`config.mk`:
```
export PLATFORM = asap7
export DESIGN_NAME = spi_mmio
export DESIGN_NICKNAME = d
export VERILOG_FILES = /design/src/rtl/spi_mmio_pkg.sv /design/src/rtl/spi_mmio_fifo.sv /design/src/rtl/spi_mmio.sv
export SDC_FILE = /design/constraint.sdc
export NUM_CORES = 1
export LEC_CHECK = 0
export CAP_MARGIN = 10
export CELL_PAD_IN_SITES_DETAIL_PLACEMENT = 1
export CELL_PAD_IN_SITES_GLOBAL_PLACEMENT = 2
export CORE_MARGIN = 1
export CORE_UTILIZATION = 45
export CORNER = BC
export DETAILED_ROUTE_END_ITERATION = 12
export DONT_BUFFER_PORTS = 1
export GPL_ROUTABILITY_DRIVEN = 0
export PLACE_DENSITY_LB_ADDON = 0.1
export RECOVER_POWER = 100
export SKIP_CTS_REPAIR_TIMING = 1
export SYNTH_ARGS = -nofsm -noshare
export SYNTH_HDL_FRONTEND = slang
export SYNTH_SLANG_ARGS = --single-unit
```
`constraint.sdc`:
```
# times in ps, capacitances in fF
create_clock -name clk -period 520 [get_ports clk]
set_input_delay 104 -clock clk [delete_from_list [all_inputs] [get_ports clk]]
set_output_delay 104 -clock clk [all_outputs]
set_load 5 [all_outputs]
```
`src/rtl/spi_mmio_pkg.sv`:
```
// Shared register offsets and shift-engine state encoding for the spi_mmio block.
package spi_mmio_pkg;

    localparam logic [11:0] SCKDIV = 12'h000;
    localparam logic [11:0] TXDATA = 12'h048;
    localparam logic [11:0] RXDATA = 12'h04C;

    typedef enum logic [1:0] {IDLE, LOW, HIGH} state_t;

endpackage

```
`src/rtl/spi_mmio_fifo.sv`:
```
// Synchronous 8-bit byte FIFO with wrap-bit pointers; a push into a full FIFO lands only alongside a pop.
module spi_fifo #(
    parameter int LGDEPTH = 2
) (
    input  logic       clk,
    input  logic       reset,
    input  logic       push,
    input  logic [7:0] push_data,
    input  logic       pop,
    output logic [7:0] pop_data,
    output logic       full,
    output logic       empty
);

    logic [7:0]       mem [2**LGDEPTH];
    logic [LGDEPTH:0] wr_ptr;
    logic [LGDEPTH:0] rd_ptr;
    logic             do_push;
    logic             do_pop;

    assign empty    = wr_ptr == rd_ptr;
    assign full     = (wr_ptr[LGDEPTH] != rd_ptr[LGDEPTH]) &&
                      (wr_ptr[LGDEPTH-1:0] == rd_ptr[LGDEPTH-1:0]);
    assign do_pop   = pop && !empty;
    assign do_push  = push && (!full || do_pop);
    assign pop_data = mem[rd_ptr[LGDEPTH-1:0]];

    always_ff @(posedge clk) begin
        if (reset) begin
            wr_ptr <= '0;
            rd_ptr <= '0;
        end else begin
            if (do_push) wr_ptr <= wr_ptr + 1'b1;
            if (do_pop)  rd_ptr <= rd_ptr + 1'b1;
        end
    end

    always_ff @(posedge clk) begin
        if (do_push) mem[wr_ptr[LGDEPTH-1:0]] <= push_data;
    end

endmodule

```
`src/rtl/spi_mmio.sv`:
```
// Memory-mapped SPI master (mode 0, MSB first) with TX/RX byte FIFOs.
// Define SPI_LOOPBACK_EN to sample the master's own mosi instead of the spi_miso pin.
module spi_mmio
    import spi_mmio_pkg::*;
#(
    parameter logic [31:0] BASE         = 32'h10024000,
    parameter int          FIFO_LGDEPTH = 2,
    parameter logic [11:0] DIV_RESET    = 12'd0
) (
    input  logic        clk,
    input  logic        reset,
    input  logic        rq_en,
    input  logic [31:0] rq_addr,
    input  logic        rq_iswrite,
    input  logic [31:0] rq_data,
    output logic        rq_hit,
    output logic        rs_en,
    output logic [31:0] rs_data,
    output logic        spi_clk,
    output logic        spi_cs,
    output logic        spi_mosi,
    input  logic        spi_miso
);

    state_t      state, state_next;
    logic [11:0] offset, sckdiv, hcnt, hlim;
    logic [2:0]  bitcnt;
    logic [7:0]  shreg, rxsh, tx_data, rx_data;
    logic        rd_req, wr_req, half_done, last_bit, miso_bit;
    logic        tx_push, tx_pop, tx_full, tx_empty;
    logic        rx_push, rx_pop, rx_full, rx_empty;
    logic [31:0] rd_val;
    logic        unused;

    assign rq_hit    = rq_addr[31:12] == BASE[31:12];
    assign offset    = rq_addr[11:0];
    assign wr_req    = rq_en && rq_hit && rq_iswrite;
    assign rd_req    = rq_en && rq_hit && !rq_iswrite;
    assign tx_push   = wr_req && offset == TXDATA && !tx_full;
    assign rx_pop    = rd_req && offset == RXDATA;
    assign half_done = hcnt == hlim;
    assign last_bit  = bitcnt == 3'd7;
    assign unused    = ^{rq_data[31:12], spi_miso, rx_full};

`ifdef SPI_LOOPBACK_EN
    assign miso_bit = spi_mosi;
`else
    assign miso_bit = spi_miso;
`endif

    spi_fifo #(.LGDEPTH(FIFO_LGDEPTH)) u_tx_fifo (
        .clk(clk), .reset(reset), .push(tx_push), .push_data(rq_data[7:0]),
        .pop(tx_pop), .pop_data(tx_data), .full(tx_full), .empty(tx_empty)
    );

    spi_fifo #(.LGDEPTH(FIFO_LGDEPTH)) u_rx_fifo (
        .clk(clk), .reset(reset), .push(rx_push), .push_data(rxsh),
        .pop(rx_pop), .pop_data(rx_data), .full(rx_full), .empty(rx_empty)
    );

    always_ff @(posedge clk) begin
        if (reset) state <= IDLE;
        else       state <= state_next;
    end

    always_comb begin
        state_next = state;
        case (state)
            IDLE:    if (!tx_empty) state_next = LOW;
            LOW:     if (half_done) state_next = HIGH;
            HIGH:    if (half_done) state_next = (last_bit && tx_empty) ? IDLE : LOW;
            default: state_next = IDLE;
        endcase
    end

    always_comb begin
        tx_pop  = 1'b0;
        rx_push = 1'b0;
        case (state)
            IDLE: tx_pop = !tx_empty;
            HIGH: if (half_done && last_bit) begin
                rx_push = 1'b1;
                tx_pop  = !tx_empty;
            end
            default: ;
        endcase
    end

    // The half-period limit is latched at each boundary so an SCKDIV write only affects the next half.
    always_ff @(posedge clk) begin
        if (reset) begin
            sckdiv   <= DIV_RESET;
            hcnt     <= '0;
            hlim     <= '0;
            bitcnt   <= '0;
            shreg    <= '0;
            rxsh     <= '0;
            spi_clk  <= 1'b0;
            spi_cs   <= 1'b1;
            spi_mosi <= 1'b0;
        end else begin
            if (wr_req && offset == SCKDIV) sckdiv <= rq_data[11:0];
            case (state)
                IDLE: if (tx_pop) begin
                    shreg    <= tx_data;
                    spi_mosi <= tx_data[7];
                    spi_cs   <= 1'b0;
                    hcnt     <= '0;
                    hlim     <= sckdiv;
                    bitcnt   <= '0;
                end
                LOW: if (half_done) begin
                    spi_clk <= 1'b1;
                    rxsh    <= {rxsh[6:0], miso_bit};
                    hcnt    <= '0;
                    hlim    <= sckdiv;
                end else begin
                    hcnt <= hcnt + 12'd1;
                end
                HIGH: if (half_done) begin
                    spi_clk <= 1'b0;
                    bitcnt  <= bitcnt + 3'd1;
                    hcnt    <= '0;
                    hlim    <= sckdiv;
                    if (last_bit) begin
                        if (tx_pop) begin
                            shreg    <= tx_data;
                            spi_mosi <= tx_data[7];
                        end else begin
                            spi_cs <= 1'b1;
                        end
                    end else begin
                        shreg    <= {shreg[6:0], 1'b0};
                        spi_mosi <= shreg[6];
                    end
                end else begin
                    hcnt <= hcnt + 12'd1;
                end
                default: ;
            endcase
        end
    end

    always_comb begin
        rd_val = '0;
        case (offset)
            SCKDIV:  rd_val = {20'b0, sckdiv};
            TXDATA:  rd_val = {tx_full, 31'b0};
            RXDATA:  rd_val = {rx_empty, 23'b0, rx_empty ? 8'h00 : rx_data};
            default: rd_val = '0;
        endcase
    end

    always_ff @(posedge clk) begin
        if (reset) begin
            rs_en   <= 1'b0;
            rs_data <= '0;
        end else begin
            rs_en   <= rq_en && rq_hit;
            rs_data <= rd_req ? rd_val : '0;
        end
    end

endmodule
```
==> results.sh, run 1 <==
export IMPL_arrival_ps=355
export IMPL_final_period_utilization_pct=60.0
export IMPL_swShare_pct=29.1
export IMPL_ys_flop_type="DFFHQNx1"
export IMPL_worstPathRequired_ps=563
export IMPL_r2r_cells=6
export IMPL_clkSinkCount=153
export IMPL_dr_wl_m4_um=131
export IMPL_areaGrowthSynthToFinish_pct=5.22
export IMPL_yosysWarnings=1
export IMPL_p_switching_w=0.000415
export IMPL_synthCells=805
export IMPL_grt_usage_pct=8.59
export IMPL_setup_viol=0
export IMPL_utilization_pct=48.0
export IMPL_syn_avg_cell_area_um2=0.131
export IMPL_start_util_pct=45.6
export IMPL_synthDistinctLibCells=33
export IMPL_slew_violations=0
export IMPL_ys_seq_area_share_pct=42.5
export IMPL_clock_tree_root_cell="BUFx4"
export IMPL_setup_ws_ps=208
export IMPL_total_power_w=0.00142
export IMPL_core_um2=230
export IMPL_hold_depth=1
export IMPL_detail_route_antenna_nets=0
export IMPL_layout_min_cycle_time_ps=312
export IMPL_clk_latency_ps=68
export IMPL_synth_ff_latch_count=153
export IMPL_wl_m2_um=913
export IMPL_place_ws_ps=162
export IMPL_comb_power_share_pct=23.1
export IMPL_dp_hpwl_um=1510
export IMPL_grt_max_degree=49
export IMPL_die_w_um=17.3
export IMPL_tns_ps=0
export IMPL_routedWlPerCell_um=2.31
export IMPL_gr_total_overflow=0
export IMPL_critPathMaxFanout=12
export IMPL_antennaDiodeCount=0
export IMPL_final_nets=844
export IMPL_p_int_w=0.00101
export IMPL_firstDrtPassIters=4
export IMPL_drtIter0Drc=75
export IMPL_io_pins=106
export IMPL_synthTopCellsByArea="DFFHQNx1, NAND2x1, OA21x2"
export IMPL_die_y_um=17.3
export IMPL_num_rows=56
export IMPL_synthesis_area_um2=105
export IMPL_vias=6730
export IMPL_worstMarginPinSlew_ps=243
export IMPL_grt_pass1_wl_um=3320
export IMPL_start_kind="input pin"
export IMPL_async_reset_ff_share_pct=0
export IMPL_dp_cells=868
export IMPL_grt_pass1_vias=6564
export IMPL_synth_top_cell_by_area="DFFHQNx1"
export IMPL_hp_class="flop to flop"
export IMPL_max_cap_violations=0
export IMPL_avgViaCountPerCell=7.48
export IMPL_cellPowerDensity_nw_per_um2=12900
export IMPL_end_kind="flop"
export IMPL_drive_gt1_share_pct=27.5
export IMPL_rsz0062_at_grt="no"
export IMPL_drc=0
export IMPL_finalNonFillerCells=900
export IMPL_criticalPathCategory="input pin to flop"
export IMPL_cts_tree="built"
export IMPL_p_clk_share_pct=37.8
export IMPL_clkTransAtPathRegs_ps=12
export IMPL_status="complete, no violations"
export IMPL_slew_headroom_pct=24.1
export IMPL_vdd_drop_max_mv=5.03
export IMPL_seq_power_share_pct=39.1
export IMPL_drt_total_wl_um=2080
export IMPL_hold_viol_final=0
export IMPL_clk_path_buf_depth=2
export IMPL_m3_length_um=995
export IMPL_finClkSkew_ps=10.3
export IMPL_cts_buffers=17
export IMPL_yosysTopAreaCellShare_pct=42.5
export IMPL_h_tree_depth=4
export IMPL_die_area_um2=299
export IMPL_portBuffers=0
export IMPL_power_leakage_nw=75.1
export IMPL_fmax_ghz=3.20
cell usage after synthesis (3+ instances only):
cell / instances
DFFHQNx1: 153
NAND2x1: 96
INVx1: 83
OA21x2: 73
BUFx2: 55
OA211x2: 48
OR3x1: 35
AO21x1: 33
AND3x1: 29
AOI21x1: 29
OR4x1: 29
AND2x2: 23
XOR2x2: 19
NOR2x1: 17
AND4x1: 12
OAI21x1: 11
BUFx3: 10
OR2x2: 10
OAI22x1: 9
XNOR2x2: 8
OR5x1: 6
NOR2x2: 4
AND5x1: 3
metal layers:
| metal | share of wire, % | global-route usage (%) | up-vias |
|---|---|---|---|
| M5 | 2.0 | 1.90 | 0 |
| M3 | 48 | 17.0 | 262 |
| M1 | - | - | 2643 |
| M2 | 44 | 20.1 | 3779 |
| M4 | 6.3 | 2.88 | 46 |
| M7 | 0 | 0 | - |
| M6 | 0 | 0 | 0 |
kinds of logic after synthesis:
group | after synthesis | synth area share, %
simple gates | 267 | 23.4
compound gates | 207 | 21.5
flops | 153 | 42.5
buf+inv | 150 | 8.49
xor+xnor | 27 | 4.12
other cells | 1 | 0.0416
power groups by stage:
| stage | Clock (W) | Sequential [W] | Combinational (W) |
|---|---|---|---|
| detailed placement | 0 | 0.000572 | 0.000327 |
| finish | 0.000539 | 0.000557 | 0.000329 |
| global placement | 0 | 0.000572 | 0.000324 |
| global route | 0.000554 | 0.000559 | 0.000345 |
| CTS | 0.000541 | 0.000557 | 0.000329 |
| floorplan | 0 | 0.000562 | 0.000322 |
path summary, 6_finish.rpt:
check	startpoint	slack [ps]	endpoint
hold reg to reg	sckdiv[0]	33	hlim[0]
hold / removal	sckdiv[0]	33	hlim[0]
setup reg to reg	u_rx_fifo.wr_ptr[1]	217	u_rx_fifo.mem[3][0]
setup / recovery	rq_addr[29]	208	rs_data[0]
registers in the layout, summed over array words and instances, names as in the netlist, named ones only:
signal and flops:
spi_cs 1, hlim 12, hcnt 12, u_rx_fifo.mem 32, state 2, rs_data 13, u_tx_fifo.wr_ptr 3, rs_en 1
spi_clk 1, bitcnt 3, u_rx_fifo.wr_ptr 3, rxsh 8, shreg 7, u_tx_fifo.mem 32, u_tx_fifo.rd_ptr 3, u_rx_fifo.rd_ptr 3
spi_mosi 1, sckdiv 12
critical path, cell delays in order:
cell and delay, ps:
OR4x1 25, OR5x1 39, OR3x1 39, OR3x1 33, OR4x1 75, OAI22x1 29
through the flow:
| step | hold slack, ps | instance area [um2] |
|---|---|---|
| after floorplan | 34.7 | 106 |
| after global placement | 35.6 | 104 |
| after detailed placement | 35.9 | 104 |
| after CTS | 36.0 | 111 |
| after global routing | 35.2 | 111 |
| final | 33.3 | 111 |
placed cells by master (no fill, tap or decap), drive strengths merged:
cell,Yosys,layout
DFFHQN,153,153
NAND2,96,96
INV,83,86
OA21,73,73
OA211,48,48
OR3,35,35
AO21,33,33
OR4,30,30
AND3,29,29
AOI21,29,29
BUF,67,29
AND2,23,23
NOR2,21,21
XOR2,19,19
TIELO,1,19
AND4,12,12
OAI21,11,11
OR2,10,10
OAI22,9,9
XNOR2,8,8
OR5,6,6
AND5,3,3
AO221,1,1
NOR3,1,1
NAND3,1,1
AO22,1,1
AOI22,1,1
AOI221,1,1
area by class of cell:
| type | instances | area (um2) |
|---|---|---|
| fill | 1441 | 120 |
| tap | 112 | 3.27 |
| clock buffer | 29 | 6.43 |
| multi-input combinational | 501 | 51.5 |
| inverter | 83 | 3.63 |
| sequential | 153 | 44.6 |
| clock inverter | 3 | 0.306 |
| tie | 19 | 0.831 |
Power figures use the tool's default switching activity.
==> run 2, diff against run 1 <==
Settings changed: CORE_UTILIZATION 45 to 37.
Clock period 520 ps to 252 ps, I/O delays scaled along.
==> run 2 against run 1 <==
Largest power group unchanged. Critical path type is now flop to flop. Highest routed layer unchanged. Flip-flop and latch count did not move. Global-route usage decreased by 0.92 points. Sequential share of layout area is 2.2 points lower. Core utilization is 6.5 points lower. Clock skew decreased by 5.7 ps. Via count increased by 2.2%.
==> results.sh, run 2 (synthesis gave the netlist of run 1 again) <==
export IMPL_fmax_ghz=4.07
export IMPL_vdd_drop_max_mv=9.02
export IMPL_crit_family="simple AND/OR/NAND/NOR gates"
export IMPL_swShare_pct=33.2
export IMPL_p_int_w=0.00191
export IMPL_worstMarginPinSlew_ps=88.3
export IMPL_cts_buffers=17
export IMPL_timing_critical_path_from="u_tx_fifo.rd_ptr[1]"
export IMPL_top_usage_layer="M2"
export IMPL_die_area_um2=355
export IMPL_vias=6879
export IMPL_p_switching_w=0.000948
export IMPL_gr_total_overflow=0
export IMPL_final_common_cell="DFFHQNx1"
export IMPL_cp_slowest_cell="DFFHQNx1"
export IMPL_clkTransAtPathRegs_ps=16
export IMPL_seq_power_share_pct=39.8
export IMPL_crit_end="u_tx_fifo.mem[3][7]"
export IMPL_total_power_w=0.00286
export IMPL_cellPowerDensity_nw_per_um2=24500
export IMPL_p_clk_share_pct=32.9
export IMPL_start_util_pct=37.4
export IMPL_slew_violations=0
export IMPL_fill_cells=1658
export IMPL_crit_cells=7
export IMPL_clock_tree_root_cell="BUFx4"
export IMPL_h_tree_depth=4
export IMPL_clk_latency_ps=63
export IMPL_drc=0
export IMPL_rsz0062_at_grt="no"
export IMPL_end_kind="flop"
export IMPL_die_w_um=18.9
export IMPL_drtIter0Drc=188
export IMPL_routedWlPerCell_um=2.27
export IMPL_grt_max_degree=33
export IMPL_drt_total_wl_um=2230
export IMPL_criticalPathCategory="flop to flop"
export IMPL_critPathMaxFanout=19
export IMPL_utilization_pct=41.6
export IMPL_start_kind="flop"
export IMPL_num_rows=62
export IMPL_grt_pass1_wl_um=3540
export IMPL_detail_route_antenna_nets=0
export IMPL_setup_viol=0
export IMPL_place_ws_ps=-11.6
export IMPL_core_um2=281
export IMPL_setup_ws_ps=6.48
export IMPL_final_nets=916
export IMPL_comb_power_share_pct=27.4
export IMPL_r2r_start="u_tx_fifo.rd_ptr[1]"
export IMPL_layout_common_cells="DFFHQNx1, NAND2x1, INVx1"
export IMPL_path_buf_inv=1
export IMPL_grt_use_m4_pct=2.31
export IMPL_dp_hpwl_um=1690
export IMPL_portBuffers=0
export IMPL_layout_min_cycle_time_ps=246
export IMPL_final_period_utilization_pct=97.4
export IMPL_firstDrtPassIters=4
export IMPL_slew_headroom_pct=72.4
export IMPL_max_cap_violations=0
export IMPL_drive_gt1_share_pct=34.1
export IMPL_slowest_delay_ps=47
export IMPL_r2r_cells=7
export IMPL_hp_class="input pin to flop"
export IMPL_grt_usage_pct=7.67
export IMPL_crit_chain="XNOR2x2 > AND3x1 > OR5x1 > OR4x1 > BUFx6f > NAND2x1 > OA21x2"
export IMPL_hold_depth=2
export IMPL_io_pins=106
export IMPL_grt_pass1_vias=6924
export IMPL_grt_util_m2_pct=17.9
export IMPL_clk_path_buf_depth=2
export IMPL_timing_rr_end="u_tx_fifo.mem[3][7]"
export IMPL_finalInstanceArea_um2=117
export IMPL_grt_util_m3_pct=15.3
export IMPL_power_leakage_nw=82.9
export IMPL_reg2reg_slack_ps=6
export IMPL_antennaDiodeCount=0
export IMPL_worstPathRequired_ps=306
export IMPL_finClkSkew_ps=4.62
export IMPL_place_area_um2=109
export IMPL_hold_viol_final=0
export IMPL_cts_tree="built"
export IMPL_clkSinkCount=153
export IMPL_die_y_um=18.9
export IMPL_avgViaCountPerCell=6.99
export IMPL_status="complete, no violations"
export IMPL_areaGrowthSynthToFinish_pct=11.2
export IMPL_arrival_ps=299
run 2: cell type report:
type | instances | area, um2 | area share (%)
Inverter | 83 | 3.63 | 3.11
Sequential cell | 153 | 44.6 | 38.2
Clock inverter | 13 | 2.11 | 1.81
Clock buffer | 19 | 4.04 | 3.46
Timing Repair Buffer | 72 | 6.30 | 5.39
Tie cell | 19 | 0.831 | 0.711
Tap cell | 124 | 3.62 | 3.09
Multi-Input combinational cell | 501 | 51.7 | 44.2
run 2: power groups by stage:
stage / clock [W] / sequential (W) / combinational [W]
floorplan: 0 / 0.00116 / 0.000664
global placement: 0 / 0.00117 / 0.000766
detailed placement: 0 / 0.00117 / 0.000770
CTS: 0.000953 / 0.00114 / 0.000776
global route: 0.000981 / 0.00114 / 0.000819
finish: 0.000940 / 0.00114 / 0.000782
run 2: how the worst min path moves through the flow:
stage	slack, ps	startpoint	endpoint
finish	5	rq_data[5]	u_tx_fifo.mem[2][5]
global route	3	rq_data[5]	u_tx_fifo.mem[2][5]
CTS	-14	reset	bitcnt[0]
detailed placement	36	u_rx_fifo.mem[1][1]	u_rx_fifo.mem[1][1]
global placement	36	u_rx_fifo.mem[1][0]	u_rx_fifo.mem[1][0]
floorplan	35	u_rx_fifo.mem[1][0]	u_rx_fifo.mem[1][0]
run 2: per-layer routing:
layer  wire (um)  up-vias
M1             -     2787
M2          1010     3821
M3          1060      225
M4           119       46
M5            41        0
M6             0        0
M7             0        -
run 2: stage by stage:
stage	hold WS, ps	cells	TNS [ps]
5_1_grt	2.70	984	0
3_3_place_gp	35.6	934	-29.7
2_1_floorplan	34.7	823	-43.7
3_5_place_dp	36.2	934	-70.3
4_1_cts	-13.8	966	-13.4
6_report	5.27	984	0
==> run 3, diff against run 2 <==
Settings changed: PLACE_DENSITY_LB_ADDON 0.1 to 0.05.
==> run 3 against run 2 <==
Register-to-register slack hardly changed. Clock-buffer cell count is 1 lower. Fmax is 0.25% higher. Combinational power hardly changed. Largest power group unchanged. Highest routed layer unchanged.
==> results.sh, run 3 (synthesis gave the netlist of run 1 again) <==
export IMPL_drt_total_wl_um=2270
export IMPL_hp_class="input pin to flop"
export IMPL_arrival_ps=300
export IMPL_hold_viol_final=0
export IMPL_firstDrtPassIters=3
export IMPL_final_common_cell="DFFHQNx1"
export IMPL_r2r_cells=7
export IMPL_cts_buffers=17
export IMPL_hold_depth=2
export IMPL_max_cap_violations=0
export IMPL_avgViaCountPerCell=7.13
export IMPL_clock_tree_root_cell="BUFx4"
export IMPL_worstPathRequired_ps=307
export IMPL_fmax_ghz=4.08
export IMPL_drive_gt1_share_pct=33.6
export IMPL_crit_chain="XNOR2x2 > AND3x1 > OR5x1 > OR4x1 > BUFx3 > NAND2x1 > OA21x2"
export IMPL_drc=0
export IMPL_vias=6998
export IMPL_cp_slowest_cell="DFFHQNx1"
export IMPL_worstMarginPinSlew_ps=102
export IMPL_io_pins=106
export IMPL_critPathMaxFanout=16
export IMPL_cts_tree="built"
export IMPL_clk_latency_ps=65
export IMPL_antennaDiodeCount=0
export IMPL_die_w_um=18.9
export IMPL_criticalPathCategory="flop to flop"
export IMPL_r2r_start="u_tx_fifo.rd_ptr[1]"
export IMPL_finClkSkew_ps=4.99
export IMPL_num_rows=62
export IMPL_clkSinkCount=153
export IMPL_slew_headroom_pct=68.0
export IMPL_detail_route_antenna_nets=0
export IMPL_start_util_pct=37.4
export IMPL_timing_rr_end="u_tx_fifo.mem[1][5]"
export IMPL_routedWlPerCell_um=2.31
export IMPL_clkTransAtPathRegs_ps=15
export IMPL_vdd_drop_max_mv=6.16
export IMPL_dp_hpwl_um=1690
export IMPL_holdPathEnd="u_tx_fifo.mem[2][3]"
export IMPL_place_ws_ps=-7.45
export IMPL_h_tree_depth=4
export IMPL_power_leakage_nw=81.6
export IMPL_reg2reg_slack_ps=7
export IMPL_die_area_um2=355
export IMPL_status="complete, no violations"
export IMPL_grt_pass1_vias=6709
export IMPL_grt_usage_pct=7.70
export IMPL_slew_violations=0
export IMPL_clk_path_buf_depth=2
export IMPL_setup_viol=0
export IMPL_place_area_um2=109
export IMPL_cellPowerDensity_nw_per_um2=24100
export IMPL_core_um2=281
export IMPL_slowest_delay_ps=47
export IMPL_drtIter0Drc=135
export IMPL_die_y_um=18.9
export IMPL_end_kind="flop"
export IMPL_areaGrowthSynthToFinish_pct=11.0
export IMPL_utilization_pct=41.5
export IMPL_layout_min_cycle_time_ps=245
export IMPL_grt_max_degree=33
export IMPL_portBuffers=0
export IMPL_finalInstanceArea_um2=117
export IMPL_gr_total_overflow=0
export IMPL_final_nets=914
export IMPL_grt_pass1_wl_um=3520
export IMPL_layout_common_cells="DFFHQNx1, NAND2x1, INVx1"
export IMPL_rsz0062_at_grt="no"
export IMPL_worstHoldStart="rq_data[3]"
export IMPL_setup_ws_ps=7.09
export IMPL_final_period_utilization_pct=97.2
export IMPL_start_kind="flop"
## run 3: changes by cell type in the layout (fill, tap and decap cells not counted)
cell / previous run / this run
AND5x1: 2 / 3
AND5x2: 1 / 0
BUFx24: 1 / 0
INVx8: 3 / 0
DFFHQNx1: 152 / 153
DFFHQNx2: 1 / 0
CKINVDCx8: 0 / 1
OR3x1: 34 / 35
BUFx3: 37 / 36
OR3x2: 1 / 0
INVx5: 3 / 4
BUFx6f: 7 / 6
CKINVDCx6p67: 1 / 3
## run 3: metrics by stage
stage	setup TNS, ps	instances	total power [W]	hold WS, ps
after floorplan	-43.7	823	0.00182	34.7
after global placement	-84.9	934	0.00195	36.1
after detailed placement	-105	934	0.00196	36.8
after CTS	0	966	0.00283	-12.7
after global routing	0	982	0.00290	3.20
final	0	982	0.00281	6.18
## run 3: report_power, final
part | total [W] | internal (W) | switching, W | leakage [nW]
Clock | 0.000893 | 0.000451 | 0.000442 | 4.73
Combinational | 0.000785 | 0.000342 | 0.000443 | 53.7
Sequential | 0.00113 | 0.00107 | 0.0000662 | 23.2
Total | 0.00281 | 0.00186 | 0.000952 | 81.6
## run 3: how the worst max path moves through the flow
stage          cells after the start                   to  slack [ps]                 from
4_1_cts                            6  u_rx_fifo.mem[3][1]           7             hcnt[10]
5_1_grt                            7  u_tx_fifo.mem[1][5]         0.6  u_tx_fifo.rd_ptr[1]
3_5_place_dp                       7            sckdiv[9]          -7          rq_addr[13]
6_report                           7  u_tx_fifo.mem[1][5]           7  u_tx_fifo.rd_ptr[1]
2_1_floorplan                      8           rs_data[2]          -5          rq_addr[13]
3_3_place_gp                       7           sckdiv[10]          -6          rq_addr[13]
## run 3: layer usage
layer | wire length (um) | global-route usage [%] | up-vias
M3 | 1090 | 15.5 | 249
M4 | 127 | 2.46 | 41
M6 | 0 | 0 | 0
M5 | 36 | 1.58 | 0
M7 | 0 | 0 | -
M2 | 1010 | 17.9 | 3925
M1 | - | - | 2783
## run 3: final cells by class
cell class	instances	area, um2
clock buffers	18	3.60
clock inverters	14	2.80
fillers	1693	164
inverters	83	3.63
multi-input cells	501	51.5
flip-flops and latches	153	44.6
well taps	124	3.62
tie cells	19	0.831
repair buffers	70	6.07
## run 3: critical path: cells and delay by family (launching register included)
family	cells	cell delay, ps
simple gates	4	105
compound gates	1	17
buf+inv	1	25
xor+xnor	1	33
flops	1	47
